File: src/rtl/sub_accum_pipe.sv
// Two-stage subtract-and-accumulate pipeline with NUM_CH running accumulators and valid/ready handshaking.
// Optional macro SUB_ACC_SAT_EN: saturate the accumulators instead of wrapping.
module sub_accum_pipe #(
    parameter int WIDTH  = 8,
    parameter int NUM_CH = 4,
    parameter int ACC_W  = WIDTH + 4,
    parameter int CH_W   = $clog2(NUM_CH)
) (
    input  logic             clk_h,
    input  logic             rst_h,
    input  logic             in_valid,
    output logic             in_ready,
    input  logic [CH_W-1:0]  in_ch,
    input  logic [WIDTH-1:0] a,
    input  logic [WIDTH-1:0] b,
    input  logic             clr_h,
    input  logic [CH_W-1:0]  clr_ch,
    output logic             out_valid,
    input  logic             out_ready,
    output logic [CH_W-1:0]  out_ch,
    output logic [WIDTH:0]   out_diff,
    output logic [ACC_W-1:0] out_acc,
    output logic             out_sat
);
    logic             en1, en2, take_in, xfer, clr_hit;
    logic [CH_W-1:0]  in_ch_clamped;
    logic [WIDTH:0]   diff;
    logic [ACC_W-1:0] cur_acc, new_acc;

    logic             s1_valid_q, s1_valid_d;
    logic [WIDTH-1:0] s1_a_q, s1_a_d, s1_b_q, s1_b_d;
    logic [CH_W-1:0]  s1_ch_q, s1_ch_d;

    logic             out_valid_q, out_valid_d;
    logic [CH_W-1:0]  out_ch_q, out_ch_d;
    logic [WIDTH:0]   out_diff_q, out_diff_d;
    logic [ACC_W-1:0] out_acc_q, out_acc_d;

    logic [ACC_W-1:0] acc_q [NUM_CH];
    logic [ACC_W-1:0] acc_d [NUM_CH];

    assign en2      = !out_valid_q || out_ready;
    assign en1      = !s1_valid_q || en2;
    assign in_ready = en1;
    assign take_in  = in_valid && en1;
    assign xfer     = s1_valid_q && en2;

    // Out-of-range channel indices fold onto the last channel.
    assign in_ch_clamped = ({1'b0, in_ch} >= (CH_W+1)'(NUM_CH)) ? CH_W'(NUM_CH - 1) : in_ch;

    // The zero-extended subtraction in WIDTH+1 bits is the exact signed difference.
    assign diff    = {1'b0, s1_a_q} - {1'b0, s1_b_q};
    assign cur_acc = acc_q[s1_ch_q];
    assign clr_hit = clr_h && (clr_ch == s1_ch_q);

`ifdef SUB_ACC_SAT_EN
    logic [ACC_W:0] sum_wide;
    logic           new_sat;
    logic           out_sat_q, out_sat_d;

    // One guard bit exposes overflow; clip toward the sign of the true sum.
    always_comb begin
        sum_wide = (ACC_W+1)'($signed(cur_acc)) + (ACC_W+1)'($signed(diff));
        new_sat  = sum_wide[ACC_W] != sum_wide[ACC_W-1];
        if (!new_sat) begin
            new_acc = sum_wide[ACC_W-1:0];
        end else if (sum_wide[ACC_W]) begin
            new_acc = {1'b1, {(ACC_W-1){1'b0}}};
        end else begin
            new_acc = {1'b0, {(ACC_W-1){1'b1}}};
        end
    end

    always_comb begin
        out_sat_d = out_sat_q;
        if (xfer) begin
            out_sat_d = new_sat && !clr_hit;
        end
    end

    always_ff @(posedge clk_h) begin
        if (rst_h) begin
            out_sat_q <= 1'b0;
        end else begin
            out_sat_q <= out_sat_d;
        end
    end

    assign out_sat = out_sat_q;
`else
    assign new_acc = cur_acc + ACC_W'($signed(diff));
    assign out_sat = 1'b0;
`endif

    // A clear on the same edge as an update to that channel wins.
    always_comb begin
        for (int i = 0; i < NUM_CH; i++) begin
            acc_d[i] = acc_q[i];
            if (xfer && (s1_ch_q == CH_W'(i))) begin
                acc_d[i] = new_acc;
            end
            if (clr_h && (clr_ch == CH_W'(i))) begin
                acc_d[i] = '0;
            end
        end
    end

    always_comb begin
        s1_valid_d  = s1_valid_q;
        s1_a_d      = s1_a_q;
        s1_b_d      = s1_b_q;
        s1_ch_d     = s1_ch_q;
        out_valid_d = out_valid_q;
        out_ch_d    = out_ch_q;
        out_diff_d  = out_diff_q;
        out_acc_d   = out_acc_q;
        if (en1) begin
            s1_valid_d = in_valid;
        end
        if (take_in) begin
            s1_a_d  = a;
            s1_b_d  = b;
            s1_ch_d = in_ch_clamped;
        end
        if (en2) begin
            out_valid_d = s1_valid_q;
        end
        if (xfer) begin
            out_ch_d   = s1_ch_q;
            out_diff_d = diff;
            out_acc_d  = clr_hit ? '0 : new_acc;
        end
    end

    always_ff @(posedge clk_h) begin
        if (rst_h) begin
            s1_valid_q  <= 1'b0;
            s1_a_q      <= '0;
            s1_b_q      <= '0;
            s1_ch_q     <= '0;
            out_valid_q <= 1'b0;
            out_ch_q    <= '0;
            out_diff_q  <= '0;
            out_acc_q   <= '0;
            for (int i = 0; i < NUM_CH; i++) begin
                acc_q[i] <= '0;
            end
        end else begin
            s1_valid_q  <= s1_valid_d;
            s1_a_q      <= s1_a_d;
            s1_b_q      <= s1_b_d;
            s1_ch_q     <= s1_ch_d;
            out_valid_q <= out_valid_d;
            out_ch_q    <= out_ch_d;
            out_diff_q  <= out_diff_d;
            out_acc_q   <= out_acc_d;
            for (int i = 0; i < NUM_CH; i++) begin
                acc_q[i] <= acc_d[i];
            end
        end
    end

    assign out_valid = out_valid_q;
    assign out_ch    = out_ch_q;
    assign out_diff  = out_diff_q;
    assign out_acc   = out_acc_q;
endmodule

File: config.mk
export PLATFORM = ihp-sg13g2
export DESIGN_NAME = sub_accum_pipe
export DESIGN_NICKNAME = d
export VERILOG_FILES = /design/src/rtl/sub_accum_pipe.sv
export SDC_FILE = /design/constraint.sdc
export NUM_CORES = 1
export LEC_CHECK = 0
export BUFFER_PORTS_ARGS = -buffer_cell sg13g2_buf_2
export CORE_UTILIZATION = 30
export DETAILED_ROUTE_END_ITERATION = 12
export GPL_TIMING_DRIVEN = 1
export PLACE_DENSITY = 0.53
export SLEW_MARGIN = 0
export SYNTH_ARGS = -nofsm -noshare
export SYNTH_HDL_FRONTEND = slang
export SYNTH_SLANG_ARGS = --single-unit
File: constraint.sdc
create_clock -name clk_h -period 2.2 [get_ports clk_h]
set_input_delay 0.22 -clock clk_h [delete_from_list [all_inputs] [get_ports clk_h]]
set_output_delay 0.22 -clock clk_h [all_outputs]
set_load 0.01 [all_outputs]
==> summary.txt, run 1 <==
Clock tree
  • Reg clk slew, reported paths: around 0.030 ns
  • TritonCTS Buffers: 17
  • CTS Sinks: 93
  • Clock Path Buffers: 2
  • H-tree Lvls: 4
  • Hold buffers post-CTS: 0
  • Clk root buf: buf_8
  • CTS tree: built
  • Worst skew pair latency: roughly 0.30 ns

Synth
  • Main synth FF type: dfrbpq_1
  • Synth area leader: dfrbpq_1
  • Seq cells post-synth: 93
  • Yosys top cell area share: 0.478
  • Most common cell in the netlist: nand2_1
  • Yosys warns: 1
  • Commonest cells in the netlist: nand2_1, dfrbpq_1, o21ai_1
  • Synth area leaders: dfrbpq_1, nand2_1, o21ai_1
  • Post-synthesis sequential area ratio: 0.478
  • Mapped cell area: between 9000 and 10,000 um^2
  • Mean Syn Cell Area: between 15 and 20 um^2
  • Syn Inst Count: 592
  • Yosys cell types: 36

Drt
  • DRT antenna net count: 0
  • Routed wire length per instance: about 25 um
  • # DRC: 0
  • Initial DRC count: ~250
  • Routed WL: around 19,000 um
  • Post-DR vias/cell: roughly 5.7
  • Vias: around 4.5k
  • DRT Pass-1 Iters: 4

STA
  • RSZ-0062 raised after global routing: true
  • Setup ws final: -0.0101 ns
  • Worst-Margin Slew: slightly below 0.5 ns
  • Tmin final: between 2 and 2.5 ns
  • Clock skew: 0.00883 ns
  • Max-fanout violation count: 1
  • Final setup viols: 1
  • FMAX: approximately 450 MHz
  • Final cycle utilization of the critical path: 1.00
  • Worst slew margin relative to its limit: 0.807
  • Final slew viol count: 0
  • Final hold vios: 0

Floorplanning
  • Row cnt: 46
  • Ports: 51
  • Die Span Y: ~210 um
  • Initial Util: 0.308
  • Die width: between 200 and 250 um
  • Die area: roughly 45,000 um^2
  • Taps Inserted: 0
  • Area of the core: 30,900 um^2

Final layout
  • NumNets Final: just over 800
  • ANT cells: 0
  • Proportion of layout cells with a drive suffix above 1: 0.114
  • # fillers: 2,002
  • Post-layout util: 0.374
  • Area delta synth->final: 21.3%
  • Final Non-Filler Cells: 787

Critical path
  • Crit path capture type: flip-flop
  • Startpoint types: flip-flop
  • CP max stage cell: dfrbpq_1
  • Delay-heaviest family, CP: compound AO/OA/AOI/OAI gates
  • Critical-path cell list: nor2b_1, a221oi_1, nand4_1, nand2_2, a22oi_1, a221oi_1, o21ai_1, a22oi_1, buf_1, mux2_1, xnor2_1, buf_2, o21ai_1
  • Sum of buffers and inverters on the critical path: 2
  • Reg2reg start: s1_b_q[1]$_SDFFE_PP0P_
  • Worst path arrival time: 2.35 ns
  • Crit Path Max Fanout: 7
  • Largest stage delay on the critical path: between 0.2 and 0.25 ns
  • Reg-to-Reg End: acc_q[1][11]$_SDFFCE_PP0P_
  • Flop-to-flop setup slack: -0.01 ns
  • Critical Path RT: between 2 and 2.5 ns
  • R2R cell count: 13
  • Critical path type: flip-flop to flip-flop

Outcome
  • Failing checks: fanout limit, setup timing
  • Status: complete, but fails checks

Pwr
  • Lkg Pwr: between 1000 and 1500 nW
  • Worst vdd ir: around 0.0074 V
  • Tot Pwr: ~4.6 mW
  • PwrDens: ~400 nW/um^2

Worst hold path
  • Hold Path End: s1_b_q[1]$_SDFFE_PP0P_
  • Hold_sp: b[1]
  • Worst Hold Depth: 3
  • Worst hold path class: input pin to flip-flop

GRT
  • GRT Residual Overflow: 0
  • Pin count of the biggest net entering global routing: 17
  • Vias in the first global route: 4,596
  • First-pass GRT wire length: a little over 30,000 um
  • Number of antenna violations at the first check in global routing: 0
  • Global-route usage over all layers: 0.0591

Place
  • Port buffer count: between 40 and 50
  • Dpl cells: ~750
  • GP Congestion: about 0.48
  • HPWL after detailed placement: roughly 15,000 um

Flow run
  • MaxCap Viol Count: 0
## cell families after synthesis
kind of cell / synth area share
buffers and inverters: 0.0676
AND/OR/NAND/NOR: 0.203
AO/OA/AOI/OAI: 0.140
multiplexers: 0.0634
other: 0.00152
XOR/XNOR: 0.0457
flip-flops: 0.478
## routing by layer
metal,part of all wire,GRT usage,wire [um]
Metal5,0,0,0
Metal4,0.025,0,482
Metal3,0.44,0.0953,8510
Metal2,0.54,0.146,10400
## layout by cell type (no fill, tap or decap), types with 2 or more instances in the layout
| master | n |
|---|---|
| a21o_1 | 7 |
| a21oi_1 | 45 |
| a221oi_1 | 6 |
| a22oi_1 | 18 |
| and2_1 | 10 |
| and3_1 | 3 |
| buf_1 | 68 |
| buf_16 | 16 |
| buf_2 | 57 |
| buf_4 | 2 |
| buf_8 | 2 |
| dfrbpq_1 | 89 |
| dfrbpq_2 | 4 |
| inv_1 | 31 |
| mux2_1 | 8 |
| mux2_2 | 2 |
| mux4_1 | 11 |
| nand2_1 | 111 |
| nand2b_1 | 18 |
| nand3_1 | 19 |
| nand3b_1 | 3 |
| nand4_1 | 5 |
| nor2_1 | 37 |
| nor2b_1 | 11 |
| nor3_1 | 6 |
| nor3_2 | 3 |
| nor4_1 | 2 |
| o21ai_1 | 60 |
| or4_1 | 2 |
| tiehi | 93 |
| xnor2_1 | 22 |
| xor2_1 | 8 |
## worst reg2reg max path, stage delays in order (launching register included)
cell and delay, ns:
dfrbpq_1 0.23, nor2b_1 0.12, a221oi_1 0.19, nand4_1 0.23, nand2_2 0.11, a22oi_1 0.12, a221oi_1 0.23, o21ai_1 0.12
a22oi_1 0.11, buf_1 0.10, mux2_1 0.18, xnor2_1 0.10, buf_2 0.11, o21ai_1 0.10
## area by class of cell
type	instances	area [um^2]	area share
clock buffers	17	749	0.0648
clock inverters	3	16.3	0.00141
inverters	29	160	0.0138
multi-input cells	423	4320	0.374
flip-flops and latches	93	4560	0.395
tie cells	94	682	0.0590
repair buffers	128	1060	0.0920
## power by group
part / internal [mW] / total (mW) / switching, mW
clock network: 1.09 / 1.61 / 0.516
logic: 0.244 / 0.579 / 0.335
registers: 2.38 / 2.42 / 0.0342
## state kept, by name, indices dropped and copies added (netlist names), named ones only
| signal | count |
|---|---|
| s1_b_q | 8 |
| s1_valid_q | 1 |
| acc_q | 48 |
| out_valid | 1 |
| out_ch | 2 |
| s1_ch_q | 2 |
| out_acc | 12 |
| s1_a_q | 8 |
| out_diff | 9 |
## worst max path at each step
stage                                start                          to  slack (ns)  cells after the start
detailed placement  s1_a_q[1]$_SDFFE_PP0P_  acc_q[3][10]$_SDFFCE_PP0P_       0.002                     13
floorplan           s1_b_q[0]$_SDFFE_PP0P_  acc_q[3][10]$_SDFFCE_PP0P_        0.22                     14
global placement    s1_a_q[1]$_SDFFE_PP0P_   acc_q[3][9]$_SDFFCE_PP0P_        0.04                     13
global route        s1_b_q[0]$_SDFFE_PP0P_  acc_q[1][11]$_SDFFCE_PP0P_       -0.16                     14
finish              s1_b_q[1]$_SDFFE_PP0P_  acc_q[1][11]$_SDFFCE_PP0P_       -0.01                     13
CTS                 s1_a_q[1]$_SDFFE_PP0P_   acc_q[1][9]$_SDFFCE_PP0P_    0.000007                     13
## per-stage QoR
stage / TNS [ns] / setup WS (ns) / hold slack, ns / area, um^2
floorplan: 0 / 0.215 / 0.262 / 10200
finish: -0.0101 / -0.0101 / 0.0872 / 11600
CTS: 0 / 0.00000688 / 0.0635 / 11400
global placement: 0 / 0.0369 / 0.272 / 10600
global route: -2.54 / -0.159 / 0.0579 / 11600
detailed placement: 0 / 0.00248 / 0.278 / 10600
## what timing repair did
action,CTS,global route
gates cloned,0,0
resized for setup,2,8
setup buffers,6,13
endpoints found under the setup margin,6,26
pin swaps,4,20
No activity file was read; power rests on OpenSTA's default activity.
==> run 2, diff against run 1 <==
BUFFER_PORTS_ARGS = unset   (was -buffer_cell sg13g2_buf_2)
DONT_BUFFER_PORTS = 1   (was unset)
PLACE_DENSITY = 0.51   (was 0.53)
==> run 2 against run 1 <==
The run ends with hold timing, fanout limit unresolved. Fmax grew 3.5%. Sequential share of layout area increased by 1.7 points. Cell area down 4.1%. Sequential power hardly changed. Hold slack got worse by 0.10 ns. Worst setup slack better by 0.075 ns. Clock skew down 0.0019 ns. Clock power is essentially flat. Critical endpoint unchanged. Largest cell class unchanged.
==> summary.txt, run 2 (synthesis results as in run 1) <==
Outcome
  • Status: complete, but fails checks
  • Failing checks: hold timing, fanout limit

STA
  • Hold slack: -0.0135 ns
  • Max-fanout violation count: 1
  • Worst-Margin Slew: between 0.4 and 0.5 ns
  • Final setup viols: 0
  • Final cycle utilization of the critical path: 0.970
  • Clock skew: 0.00690 ns
  • Tmin final: about 2.1 ns
  • RSZ-0062 raised after global routing: true
  • Final slew viol count: 0
  • Worst slew margin relative to its limit: 0.812
  • Final hold vios: 19
  • FMAX: 468 MHz

Floorplanning
  • Area of the core: 30,900 um^2
  • Die Span Y: 213 um
  • Row cnt: 46
  • Ports: 51
  • Initial Util: 0.308
  • Die area: around 45,000 um^2
  • Die width: approximately 210 um
  • Taps Inserted: 0

Place
  • HPWL after detailed placement: about 15,000 um
  • GP Congestion: between 0.4 and 0.5
  • Port buffer count: 0

GRT
  • Pin count of the biggest net entering global routing: 40
  • Global-route usage over all layers: 0.0578
  • GRT Residual Overflow: 0
  • Vias in the first global route: ~4.4k
  • Number of antenna violations at the first check in global routing: 0
  • First-pass GRT wire length: about 30,000 um

Drt
  • DRT antenna net count: 0
  • Initial DRC count: between 150 and 200
  • Routed wire length per instance: about 26 um
  • Routed WL: approximately 19,000 um
  • # DRC: 0
  • DRT Pass-1 Iters: 4
  • Post-DR vias/cell: between 5 and 6
  • Vias: 4,228

Pwr
  • Tot Pwr: ~4.6 mW
  • Lkg Pwr: ~1300 nW
  • PwrDens: approximately 410 nW/um^2
  • Worst vdd ir: approximately 0.0051 V

Final layout
  • ANT cells: 0
  • Area delta synth->final: 16.4%
  • NumNets Final: between 700 and 800
  • Most flops, register: acc_q
  • Proportion of layout cells with a drive suffix above 1: 0.0578
  • Max FFs per register: between 40 and 50
  • Most frequent cells in the layout: nand2_1, tiehi, dfrbpq_1
  • Post-layout util: 0.359
  • Commonest non-fill, non-tap cell in the layout: nand2_1
  • # fillers: approximately 2.0k

Critical path
  • Startpoint types: flip-flop
  • Critical Path RT: between 2 and 2.5 ns
  • Critical path type: flip-flop to flip-flop
  • CP max stage cell: a221oi_1
  • Sum of buffers and inverters on the critical path: 3
  • Delay-heaviest family, CP: compound AO/OA/AOI/OAI gates
  • Crit path capture type: flip-flop
  • Crit Path Max Fanout: 7
  • Largest stage delay on the critical path: 0.23 ns
  • Worst path arrival time: 2.29 ns
  • Critical-path cell list: nor2b_2, a221oi_1, buf_1, or4_1, nand2_2, a22oi_1, a221oi_1, o21ai_1, a22oi_1, buf_1, mux2_1, xnor2_1, buf_4, o21ai_1

Clock tree
  • TritonCTS Buffers: 17
  • Clock Path Buffers: 2
  • Worst skew pair latency: 0.30 ns
  • CTS Sinks: between 90 and 100
  • Clk root buf: buf_8
  • H-tree Lvls: 4
  • Reg clk slew, reported paths: approximately 0.030 ns
  • CTS tree: built

Worst hold path
  • Worst hold path class: input pin to flip-flop

Flow run
  • MaxCap Viol Count: 0
-- run 2: layout make-up --
class / count / area (um^2) / area share
sequential: 93 / 4570 / 0.412
multi-input combinational: 423 / 4320 / 0.389
clock buffer: 17 / 749 / 0.0676
tie: 94 / 682 / 0.0615
timing repair buffer: 68 / 595 / 0.0537
inverter: 29 / 160 / 0.0144
clock inverter: 3 / 16.3 / 0.00147
-- run 2: where the power goes --
group,switching (mW),total (mW),internal [mW]
Clock,0.519,1.61,1.09
Sequential,0.0461,2.43,2.38
Combinational,0.301,0.517,0.216
Total,0.866,4.56,3.69
-- run 2: what timing repair did --
action / in CTS / in global routing
hold endpoints to repair: 5 / 6
cloned: 0 / 0
hold buffers: 1 / 4
pin swaps: 4 / 21
gates resized for setup: 2 / 7
setup endpoints to repair: 10 / 25
setup buffers: 1 / 5
-- run 2: per-stage QoR --
step                hold WS, ns  setup TNS, ns  cell area [um^2]  setup WS, ns  cells
floorplan                 0.262              0             10200         0.215    684
global placement          0.273              0             10200        0.0273    696
detailed placement        0.277         -0.146             10200       -0.0310    696
CTS                     0.00342              0             11000       0.00295    718
global route            0.00407          -1.61             11100        -0.114    727
finish                  -0.0135              0             11100        0.0653    727
-- run 2: layer usage --
layer   GRT usage  wire length (um)
Metal3     0.0939              8350
Metal5          0                 0
Metal4    0.00234               371
Metal2      0.140             10100
-- run 2: worst paths after layout --
path | start | to | slack, ns | cells after the start
max | s1_b_q[0]$_SDFFE_PP0P_ | acc_q[1][11]$_SDFFCE_PP0P_ | 0.07 | 14
min | rst_h | s1_a_q[4]$_SDFFE_PP0P_ | -0.01 | 1
max reg2reg | s1_b_q[0]$_SDFFE_PP0P_ | acc_q[1][11]$_SDFFCE_PP0P_ | 0.07 | 14
min reg2reg | acc_q[0][4]$_SDFFCE_PP0P_ | acc_q[0][4]$_SDFFCE_PP0P_ | 0.28 | 2
==> run 3, diff against run 2 <==
--- a/config.mk
+++ b/config.mk
@@ -10,4 +10,5 @@
 export DONT_BUFFER_PORTS = 1
 export GPL_TIMING_DRIVEN = 1
+export HOLD_SLACK_MARGIN = 0.05
 export PLACE_DENSITY = 0.51
 export SLEW_MARGIN = 0
@@ -15,2 +16,3 @@
 export SYNTH_HDL_FRONTEND = slang
 export SYNTH_SLANG_ARGS = --single-unit
+export TNS_END_PERCENT = 1
==> constraint.sdc (replaced) <==
create_clock -name clk_h -period 2.2 [get_ports clk_h]
set_input_delay 0.22 -clock clk_h [delete_from_list [all_inputs] [get_ports clk_h]]
set_output_delay 0.22 -clock clk_h [all_outputs]
set_load 0.02 [all_outputs]
==> run 3 against run 2 <==
The flow finishes with violations (fanout limit). Routed wire length is 3.0% higher. Sequential cell count is the same. Critical endpoint is now acc_q[1][10]$_SDFFCE_PP0P_. Count of clock-buffer cells in the layout did not move. Worst setup slack got worse by 0.047 ns. Die area is the same. Power up 1.1%.
==> summary.txt, run 3 (synthesis results as in run 1) <==
Final layout
  • Max FFs per register: between 40 and 50
  • Most flops, register: acc_q
  • Area delta synth->final: 21.0%
  • Most frequent cells in the layout: nand2_1, tiehi, dfrbpq_1
  • NumNets Final: between 700 and 800
  • Commonest non-fill, non-tap cell in the layout: nand2_1
  • Final Non-Filler Cells: 768
  • ANT cells: 0
  • Proportion of layout cells with a drive suffix above 1: 0.0599

STA
  • Final cycle utilization of the critical path: 0.992
  • Clock skew: 0.0146 ns
  • Final hold vios: 0
  • Tmin final: 2.18 ns
  • Final slew viol count: 0
  • Worst-Margin Slew: about 0.40 ns
  • RSZ-0062 raised after global routing: true
  • Worst slew margin relative to its limit: 0.839
  • Max-fanout violation count: 1
  • Final setup viols: 0
  • FMAX: 458 MHz
  • Fin Setup TNS: 0 ns

GRT
  • Pin count of the biggest net entering global routing: 38
  • Global-route usage over all layers: 0.0581
  • GRT Residual Overflow: 0
  • Number of antenna violations at the first check in global routing: 0
  • Vias in the first global route: approximately 4.5k
  • First-pass GRT wire length: about 30,000 um

Pwr
  • Worst vdd ir: ~0.039 V
  • PwrDens: 400 nW/um^2
  • Lkg Pwr: roughly 1300 nW

Drt
  • DRT antenna net count: 0
  • DRT Pass-1 Iters: 5
  • Metal3 wire len: roughly 8600 um
  • Vias: 4,384
  • # DRC: 0
  • Initial DRC count: about 230
  • Post-DR vias/cell: around 5.7
  • Metal4 wire len: approximately 270 um
  • Routed WL: ~19,000 um
  • Metal2 WL: between 10,000 and 15,000 um
  • Routed wire length per instance: between 20 and 30 um

Critical path
  • Crit Path Max Fanout: 4
  • Worst path arrival time: approximately 2.4 ns
  • Critical path type: flip-flop to flip-flop
  • Crit path capture type: flip-flop
  • Startpoint types: flip-flop
  • Critical Path RT: 2.37 ns

Floorplanning
  • Die width: 213 um
  • Ports: between 50 and 60
  • Die area: about 45,000 um^2
  • Taps Inserted: 0
  • Die Span Y: approximately 210 um
  • Area of the core: slightly above 30,000 um^2
  • Initial Util: 0.308
  • Row cnt: between 40 and 50

Clock tree
  • Reg clk slew, reported paths: roughly 0.030 ns
  • TritonCTS Buffers: 17
  • Clk root buf: buf_8
  • Worst skew pair latency: a little over 0.3 ns
  • Clock Path Buffers: 2
  • CTS tree: built
  • CTS Sinks: 93
  • H-tree Lvls: 4

Worst hold path
  • Worst hold path class: input pin to flip-flop

Place
  • Dpl cells: between 700 and 800
  • HPWL after detailed placement: roughly 15,000 um
  • GP Congestion: approximately 0.48
  • Port buffer count: 0

Outcome
  • Status: complete, but fails checks
  • Failing checks: fanout limit

Flow run
  • MaxCap Viol Count: 0
-- run 3: cell count changes in the layout (fill, tap and decap cells not counted) --
cell / change
dlygate4sd3_1: +14
inv_1: -1
inv_2: +1
buf_1: +26
a21oi_1: -1
nor2b_2: +1
a21oi_2: +1
buf_2: +1
nor2b_1: -1
-- run 3: path summary, 6_finish.rpt --
kind | slack, ns | depth (start not counted) | startpoint | end
setup reg to reg | 0.02 | 15 | s1_a_q[0]$_SDFFE_PP0P_ | acc_q[1][10]$_SDFFCE_PP0P_
setup / recovery | 0.02 | 15 | s1_a_q[0]$_SDFFE_PP0P_ | acc_q[1][10]$_SDFFCE_PP0P_
hold reg to reg | 0.28 | 2 | acc_q[0][2]$_SDFFCE_PP0P_ | acc_q[0][2]$_SDFFCE_PP0P_
hold / removal | 0.08 | 2 | in_ch[0] | s1_ch_q[0]$_SDFFE_PP0P_
-- run 3: per-stage QoR --
step / hold WS, ns / utilization / setup WS, ns / power [mW] / instance area (um^2)
floorplan: 0.262 / - / 0.215 / 2.84 / 10200
detailed placement: 0.277 / 0.330 / -0.0352 / 2.95 / 10200
finish: 0.0813 / 0.373 / 0.0186 / 4.61 / 11500
CTS: 0.0744 / 0.365 / 0.00349 / 4.61 / 11300
global placement: 0.270 / 0.330 / 0.0107 / 2.95 / 10200
global route: 0.0969 / 0.373 / -0.166 / 4.79 / 11500
-- run 3: critical path, cell delays in order (launching register included) --
cell and delay, ns:
dfrbpq_1 0.19, nand2b_1 0.13, a221oi_1 0.19, a21o_1 0.15, a221oi_1 0.10, buf_2 0.13
buf_1 0.08, o21ai_1 0.05, and3_1 0.16, a22oi_1 0.07, a22oi_1 0.16, buf_2 0.13
mux2_2 0.19, xor2_1 0.13, buf_1 0.11, o21ai_1 0.07
-- run 3: timing repair --
| action | CTS | global route |
|---|---|---|
| hold buffers | 19 | 0 |
| resized for setup | 2 | 16 |
| setup buffers | 2 | 20 |
| pin swaps | 3 | 34 |
| endpoints found under the setup margin | 11 | 25 |
| endpoints found under the hold margin | 38 | 0 |
-- run 3: final cells by class --
cell class              count  area [um^2]
clock buffers              17          749
clock inverters             3         16.3
fillers                  2012        19400
inverters                  29          161
multi-input cells         423         4330
flip-flops and latches     93         4570
tie cells                  94          682
repair buffers            109         1020
-- run 3: where the power goes --
part,switching (mW),internal [mW]
registers,0.0557,2.38
logic,0.317,0.243
clock network,0.518,1.09
total,0.891,3.72
-- run 3: layer usage --
| layer | part of all wire | vias to the layer above | global-route usage |
|---|---|---|---|
| Metal3 | 0.44 | 55 | 0.0943 |
| Metal2 | 0.54 | 1988 | 0.142 |
| Metal1 | - | 2341 | - |
| Metal5 | 0 | - | 0 |
| Metal4 | 0.014 | 0 | 0.000584 |
